## config.mk

```make
export PLATFORM = ihp-sg13g2
export DESIGN_NAME = bcd_key_entry
export DESIGN_NICKNAME = d
export VERILOG_FILES = /design/src/rtl/bcd_key_entry.sv
export SDC_FILE = /design/constraint.sdc
export NUM_CORES = 1
export LEC_CHECK = 0
export BUFFER_PORTS_ARGS = -buffer_cell sg13g2_buf_4
export CAP_MARGIN = 15
export CORE_MARGIN = 25
export CORE_UTILIZATION = 47
export DETAILED_ROUTE_END_ITERATION = 10
export PLACE_DENSITY = 0.66
export SETUP_SLACK_MARGIN = 0.1
export SYNTH_ARGS = -nofsm -noshare
export SYNTH_HDL_FRONTEND = slang
export SYNTH_SLANG_ARGS = --single-unit
export TNS_END_PERCENT = 50
```

## constraint.sdc

```tcl
create_clock -name clk -period 2.02 [get_ports clk]
set_input_delay 0.101 -clock clk [delete_from_list [all_inputs] [get_ports clk]]
set_output_delay 0.101 -clock clk [all_outputs]
set_load 0.05 [all_outputs]
```

## src/rtl/bcd_key_entry.sv

```systemverilog
`default_nettype none
// ============================================================================
// Module  : bcd_key_entry
// Brief   : Debounced keypad entry of up to NDIG decimal digits -> binary + BCD
// Revision: 1.0
// ============================================================================
module bcd_key_entry #(
  parameter int DEBOUNCE_CYCLES = 500000,
  parameter int NDIG            = 6
) (
  input  logic                  clk,
  input  logic                  rst,
  input  logic [3:0]            sw_digit,
  input  logic                  key_push_n,
  input  logic                  key_clr_n,
  input  logic                  key_enter_n,
  output logic [19:0]           value,
  output logic [4*NDIG-1:0]     bcd,
  output logic [2:0]            ndigits,
  output logic                  valid,
  output logic                  err
);

  localparam int                  c_cnt_w   = $clog2(DEBOUNCE_CYCLES) + 1;
  localparam logic [c_cnt_w-1:0]  c_cnt_max = c_cnt_w'(DEBOUNCE_CYCLES - 1);
  localparam logic [2:0]          c_ndig    = 3'(NDIG);
  localparam logic [4*NDIG-5:0]   c_fill    = '1;

  typedef enum logic [1:0] {
    S_EMPTY = 2'd0,
    S_ENTRY = 2'd1,
    S_HOLD  = 2'd2
  } state_t;

  state_t       r_state;
  logic [3:0]   r_sw_s1;
  logic [3:0]   r_sw_s2;
  logic [2:0]   w_keys_n;
  logic [2:0]   w_press;
  logic         w_push;
  logic         w_clr;
  logic         w_enter;
  logic         w_digit_ok;
  logic         w_room;
  logic [19:0]  w_value_x10;
  logic [4*NDIG-1:0] w_bcd_first;
  logic [4*NDIG-1:0] w_bcd_shift;

  assign w_keys_n = {key_enter_n, key_clr_n, key_push_n};

  // Per key: synchronizer, stability counter and a registered press pulse
  for (genvar k = 0; k < 3; k++) begin : g_key
    logic               r_s1;
    logic               r_s2;
    logic               r_db;
    logic               r_evt;
    logic [c_cnt_w-1:0] r_cnt;

    always_ff @(posedge clk or negedge rst) begin
      if (!rst) begin
        r_s1  <= 1'b1;
        r_s2  <= 1'b1;
        r_db  <= 1'b1;
        r_evt <= 1'b0;
        r_cnt <= '0;
      end else begin
        r_s1  <= w_keys_n[k];
        r_s2  <= r_s1;
        r_evt <= 1'b0;
        if (r_s2 == r_db) begin
          r_cnt <= '0;
        end else if (r_cnt == c_cnt_max) begin
          r_cnt <= '0;
          r_db  <= r_s2;
          r_evt <= ~r_s2;
        end else begin
          r_cnt <= r_cnt + c_cnt_w'(1);
        end
      end
    end

    assign w_press[k] = r_evt;
  end

  always_ff @(posedge clk or negedge rst) begin
    if (!rst) begin
      r_sw_s1 <= 4'd0;
      r_sw_s2 <= 4'd0;
    end else begin
      r_sw_s1 <= sw_digit;
      r_sw_s2 <= r_sw_s1;
    end
  end

  // Priority clr > enter > push
  assign w_clr   = w_press[1];
  assign w_enter = w_press[2] & ~w_clr;
  assign w_push  = w_press[0] & ~w_clr & ~w_press[2];

  assign w_digit_ok  = (r_sw_s2 <= 4'd9);
  assign w_room      = (ndigits < c_ndig);
  assign w_value_x10 = (value << 3) + (value << 1) + {16'd0, r_sw_s2};
  assign w_bcd_first = {c_fill, r_sw_s2};
  assign w_bcd_shift = {bcd[4*NDIG-5:0], r_sw_s2};

  always_ff @(posedge clk or negedge rst) begin
    if (!rst) begin
      r_state <= S_EMPTY;
      value   <= 20'd0;
      bcd     <= '1;
      ndigits <= 3'd0;
      valid   <= 1'b0;
      err     <= 1'b0;
    end else begin
      valid <= 1'b0;
      err   <= 1'b0;
      if (w_clr) begin
        r_state <= S_EMPTY;
        value   <= 20'd0;
        bcd     <= '1;
        ndigits <= 3'd0;
      end else if (w_enter) begin
        // EMPTY always holds value 0, so the pulse needs no special case
        valid <= 1'b1;
        if (r_state == S_ENTRY) begin
          r_state <= S_HOLD;
        end
      end else if (w_push) begin
        if (!w_digit_ok) begin
          err <= 1'b1;
        end else if (r_state == S_ENTRY) begin
          if (w_room) begin
            value   <= w_value_x10;
            bcd     <= w_bcd_shift;
            ndigits <= ndigits + 3'd1;
          end else begin
            err <= 1'b1;
          end
        end else begin
          r_state <= S_ENTRY;
          value   <= {16'd0, r_sw_s2};
          bcd     <= w_bcd_first;
          ndigits <= 3'd1;
        end
      end
    end
  end

endmodule
`default_nettype wire

```

==> results of run 1 <==
## power by group
| part | switching [W] | internal [W] | total, W |
|---|---|---|---|
| Clock | 0.000937 | 0.00235 | 0.00328 |
| Combinational | 0.0000601 | 0.0000364 | 0.0000966 |
| Sequential | 0.0000140 | 0.00354 | 0.00355 |
## final cells by class
type | count | area, um2
Multi-Input combinational cell | 622 | 6300
Clock buffer | 49 | 1500
Timing Repair Buffer | 168 | 1780
Inverter | 88 | 484
Fill cell | 1576 | 12600
Sequential cell | 131 | 6420
Clock inverter | 3 | 16.3
## Yosys cell counts, drive strengths merged, types with 18 or more instances
library cell  number
xnor2             67
inv               88
dfrbpq           131
and2              18
xor2              39
nand2             81
a22oi             43
nand2b            18
nand4             21
buf               66
a21oi             31
nand3             29
o21ai             59
nor2             115
## final timing paths
kind | to | cells past startpoint
worst min-delay path | g_key[2].r_cnt[16]$_DFF_PN0_ | 2
min in group clk | g_key[1].r_s2$_DFF_PN1_ | 0
max in group asynchronous | g_key[0].r_cnt[1]$_DFF_PN0_ | 4
worst max-delay path | value[15]$_DFFE_PN0P_ | 11
worst min register to register | g_key[1].r_s2$_DFF_PN1_ | 0
worst max register to register | value[15]$_DFFE_PN0P_ | 11
## critical path, cell delays in order (launching register included)
cell	delay, ps
dfrbpq_2	200
or2_1	140
a21o_2	160
a221oi_1	180
or2_2	150
o21ai_1	130
buf_2	120
a21o_1	140
a221oi_1	150
nand4_1	140
xor2_1	130
o21ai_1	90
## through the flow
step                hold slack, ps  utilization, %  setup slack [ps]  total power [W]  cell area [um2]
global placement               184            50.7               183          0.00366            14800
detailed placement             184            50.7               164          0.00366            14800
CTS                           83.0            56.3               155          0.00697            16400
finish                        86.0            56.7               169          0.00693            16500
floorplan                      133               -               114          0.00361            13900
global route                  85.5            56.7              66.8          0.00710            16500
## repair_timing
item                                    in CTS  in global routing
endpoints found under the hold margin        7                  0
gates resized for setup                      0                 18
hold buffers                                 7                  0
endpoints found under the setup margin       0                 10
setup buffers                                0                  7
## logic make-up (layout without fill, tap and decap cells)
| logic type | after synthesis | after routing | synth area share, % |
|---|---|---|---|
| AO/OA/AOI/OAI | 158 | 158 | 11.6 |
| AND/OR/NAND/NOR | 353 | 353 | 21.8 |
| flip-flops | 131 | 131 | 46.1 |
| buffers and inverters | 154 | 308 | 8.75 |
| multiplexers | 5 | 5 | 0.652 |
| XOR/XNOR | 106 | 106 | 11.1 |
## state kept, by name, indices dropped and copies added (netlist names), 2 cells and up
| name | count |
|---|---|
| value | 20 |
| g_key.r_s1 | 3 |
| r_sw_s1 | 4 |
| bcd | 24 |
| g_key.r_cnt | 60 |
| r_state | 2 |
| g_key.r_evt | 3 |
| ndigits | 3 |
| g_key.r_s2 | 3 |
| r_sw_s2 | 4 |
| g_key.r_db | 3 |
## routing by layer
layer,up-vias,global-route usage [%]
Metal2,2859,17.1
Metal3,120,10.5
Metal5,-,0
Metal4,2,0.0542
Metal1,3393,-
==> impl_metrics.toml, run 1 <==
[outcome]
status = "complete, but fails checks"
failed_checks = "fanout limit"

[critical_path]
reg2reg_slack_ps = 170
critPathKind = "flip-flop to flip-flop"
startpoint_type = "flip-flop"
required_ps = 2240
worstPathArrival_ps = 2070
worst-path-max-fanout = 5
reg2reg_from = "r_sw_s2[3]$_DFF_PN0_"
end_kind = "flip-flop"
critPathLaunch = "r_sw_s2[3]$_DFF_PN0_"

[timing]
rsz0062_at_grt = "true"
finalCritPeriodShare_pct = 91.6
drv_fanout = 1
hold_viol = 0
tightest_slew_ps = 393
tns_ps = 0
maxSlewViolCount = 0
skew_ps = 10.8
clock.fmax_mhz = 540
setup_viol = 0
slew_headroom_pct = 84.3
period_minus_slack_ps = 1850

[global_route]
grt_remaining_overflow = 0
antenna_found_initial = 0
grt_max_degree = 17
grt_pass1_vias = 6379
grt_pass1_wl_um = 39200
track_usage_pct = 6.75

[final_layout]
num_antenna_cells = 0
area.growth.synth_to_final_pct = 18.7
nets = 1069
layout_common_cells = "128 x dfrbpq_1, 112 x nor2_1, 88 x inv_1, 79 x nand2_1, 78 x buf_1"
drive_gt1_share_pct = 14.2
final_common_cell = "dfrbpq_1"
final_cells = 1061

[synthesis]
ys_types = 36
yosysWarnings = 1
ys.flop_type = "dfrbpq_1"
syn_area_per_cell_um2 = 15.3
synthTopCellsByArea = "dfrbpq_1 46%, xnor2_1 7.0%, nor2_1 5.9%"
yosysTopAreaCell = "dfrbpq_1"
synth_area_mm2 = 0.0139
synth-seq-cells = 131
yosysSeqAreaShare_pct = 46.1
synth_top_area_share_pct = 46.1
syn_inst = 907
syn_nets = 916

[route]
routedWlPerCell_um = 23.1
drt_iter0_drc = 346
wl_metal2_um = 13300
top_layer_used = "Metal5"
postRouteAntennaNets = 0
wl_metal4_um = 706
first_pass_iters = 5
totalWireLength_um = 24500
via_per_inst = 6.01
route.metal3.wl_um = 10500
drc = 0
vias = 6374

[floorplan]
die_x_um = 222
die-area_mm2 = 0.0493
io_pins = 58
core_area_mm2 = 0.0291
initial_core_util_pct = 47.7
tapCellCount = 0
fp.dieH_um = 222
num_rows = 45

[clock_network]
htreeDepth = 5
cts.sink_count = 131
clkSlewWorstSetupHoldPaths_ps = 20
cts_tree = "built"
cts_inserted_buffers = 49
clk_latency_ps = 360
cts_root_buf = "buf_8"
clk_path_buf_depth = 3

[power_and_ir_drop]
vdd_ir_drop_max_mv = 6.07
pwr_density_cell_mw_per_mm2 = 420
p_leak_nw = 896

[placed_design]
io_buffers = 57
dp.cells = 995
dp_hpwl_um = 18300
gp_congestion = 0.506

[flow_run]
cap_viol_max_count = 0

[worst_hold_path]
min_path_type = "input pin to asynchronous set/reset pin"
Power figures use the tool's default switching activity.
==> run 2: changes to the inputs <==
--- a/config.mk
+++ b/config.mk
@@ -11,6 +11,7 @@
 export CORE_UTILIZATION = 47
 export DETAILED_ROUTE_END_ITERATION = 10
 export PLACE_DENSITY = 0.66
+export REMOVE_ABC_BUFFERS = 1
 export SETUP_SLACK_MARGIN = 0.1
 export SYNTH_ARGS = -nofsm -noshare
 export SYNTH_HDL_FRONTEND = slang
==> run 2 against run 1 <==
  * The flow still finishes with violations (fanout limit)
  * Via count is 0.42% lower
  * Clock power hardly changed
  * Fmax up 0.66%
  * Die area stayed put
  * Sequential power hardly changed
  * Final area is 0.47% lower
  * Sequential cell count unchanged
  * First-iteration DRC count is 16% lower
  * Power hardly changed
  * Non-clock buffer count down 7
  * Utilization is 0.27 points lower
  * Cell count decreased by 0.66%
  * Critical path type unchanged
==> impl_metrics.toml, run 2 (synthesis gave the netlist of run 1 again) <==
[clock_network]
cts_root_buf = "buf_8"
cts_tree = "built"
clkSlewWorstSetupHoldPaths_ps = 20
cts_inserted_buffers = 49
htreeDepth = 5
cts.sink_count = 131
clk_latency_ps = 370
clk_path_buf_depth = 3

[final_layout]
largest-register = "g_key.r_cnt"
num_antenna_cells = 0
nets = 1062
largest_reg_flops = 60
final_core_util_pct = 56.4
reg_top3 = "g_key.r_cnt (60), bcd (24), value (20)"
final_common_cell = "dfrbpq_1"
drive_gt1_share_pct = 13.4
area.growth.synth_to_final_pct = 18.1
layout_common_cells = "129 x dfrbpq_1, 113 x nor2_1, 88 x inv_1, 82 x buf_1, 77 x nand2_1"

[critical_path]
end_kind = "flip-flop"
startpoint_type = "flip-flop"
cp_slowest_cell = "dfrbpq_1"
required_ps = 2240
path_cells = "buf_2 > buf_1 > xor2_1 > a21o_1 > nand3_1 > a21o_1 > nand2_2 > buf_1 > a21o_1 > a21oi_1 > xnor2_1 > o21ai_1"
crit_family = "compound AO/OA/AOI/OAI gates"
worstPathArrival_ps = 2060
critPathKind = "flip-flop to flip-flop"
max_stage_delay_ps = 230
worst-path-buf-inv = 3
critPathMostFrequentCell = "a21o_1"
worst-path-max-fanout = 8

[power_and_ir_drop]
pwr_density_cell_mw_per_mm2 = 422
power_w = 0.00693
vdd_ir_drop_max_mv = 6.83
p_leak_nw = 901

[floorplan]
num_rows = 45
io_pins = 58
die_x_um = 222
core_area_mm2 = 0.0291
tapCellCount = 0
die-area_mm2 = 0.0493
initial_core_util_pct = 47.7
fp.dieH_um = 222

[timing]
tightest_slew_ps = 456
rsz0062_at_grt = "true"
tns_ps = 0
slew_headroom_pct = 81.8
finalCritPeriodShare_pct = 91.0
skew_ps = 11.7
setup_viol = 0
drv_fanout = 1
maxSlewViolCount = 0
hold_viol = 0
clock.fmax_mhz = 544
period_minus_slack_ps = 1840

[route]
routedWlPerCell_um = 23.0
vias = 6347
drc = 0
drt_iter0_drc = 290
totalWireLength_um = 24200
postRouteAntennaNets = 0
first_pass_iters = 5
via_per_inst = 6.02

[placed_design]
gp_congestion = 0.540
dp_hpwl_um = 17900
io_buffers = 57

[outcome]
status = "complete, but fails checks"
failed_checks = "fanout limit"

[global_route]
track_usage_pct = 6.82
grt_pass1_wl_um = 39600
antenna_found_initial = 0
grt_remaining_overflow = 0
grt_max_degree = 17
grt_pass1_vias = 6546

[flow_run]
cap_viol_max_count = 0

[worst_hold_path]
min_path_type = "flip-flop to flip-flop"
[run 2: cell types whose count changed in the layout (fill, tap and decap cells not counted), sizes merged]
cell         before  now
buf             210  202
dlygate4sd3       7    8
[run 2: worst register-to-register path: cells and delay by family (launching register included)]
kind	cells	stage delay, ps
buffers and inverters	3	410
AND/OR/NAND/NOR	2	160
flip-flops	1	230
AO/OA/AOI/OAI	5	600
XOR/XNOR	2	290
[run 2: metrics by stage]
| step | hold WS, ps | instances | instance area, um2 | setup slack [ps] |
|---|---|---|---|---|
| 3_3_place_gp | 184 | 987 | 14700 | 157 |
| 3_5_place_dp | 184 | 987 | 14700 | 142 |
| 5_1_grt | 144 | 1054 | 16400 | 62.5 |
| 4_1_cts | 174 | 1047 | 16300 | 114 |
| 6_report | 191 | 1054 | 16400 | 181 |
| 2_1_floorplan | 133 | 841 | 13200 | -227 |
[run 2: cell type report]
type                       instances  area (um2)
inverter                          88         484
timing repair buffer             161        1700
multi-input combinational        622        6310
fill                            1569       12700
clock inverter                     3        16.3
clock buffer                      49        1500
sequential                       131        6420
[run 2: worst paths after layout]
kind,start,to,slack (ps),cells past startpoint
min,g_key[0].r_s1$_DFF_PN1_,g_key[0].r_s2$_DFF_PN1_,190,0
min in group asynchronous,rst,g_key[1].r_cnt[12]$_DFF_PN0_,330,2
max reg2reg,value[5]$_DFFE_PN0P_,value[16]$_DFFE_PN0P_,180,12
max,value[5]$_DFFE_PN0P_,value[16]$_DFFE_PN0P_,180,12
min reg2reg,g_key[0].r_s1$_DFF_PN1_,g_key[0].r_s2$_DFF_PN1_,190,0
max in group asynchronous,rst,bcd[21]$_DFFE_PN1P_,1110,4
[run 2: power by group]
part           switching (W)   total, W  internal [W]
clock network       0.000942    0.00329       0.00235
registers          0.0000140    0.00355       0.00354
logic              0.0000589  0.0000950     0.0000360
total                0.00101    0.00693       0.00592
[run 2: timing repair]
| item | in CTS | in global routing |
|---|---|---|
| setup buffers | 0 | 7 |
| endpoints found under the setup margin | 0 | 7 |
| hold buffers | 8 | 0 |
| endpoints found under the hold margin | 8 | 0 |
| resized for setup | 0 | 13 |
[run 2: routing by layer]
metal   routed length, um  track usage, %  vias up
Metal5                  0               0        -
Metal4                631          0.0452        0
Metal3              10700            10.6      117
Metal2              12800            17.3     2841
Metal1                  -               -     3389
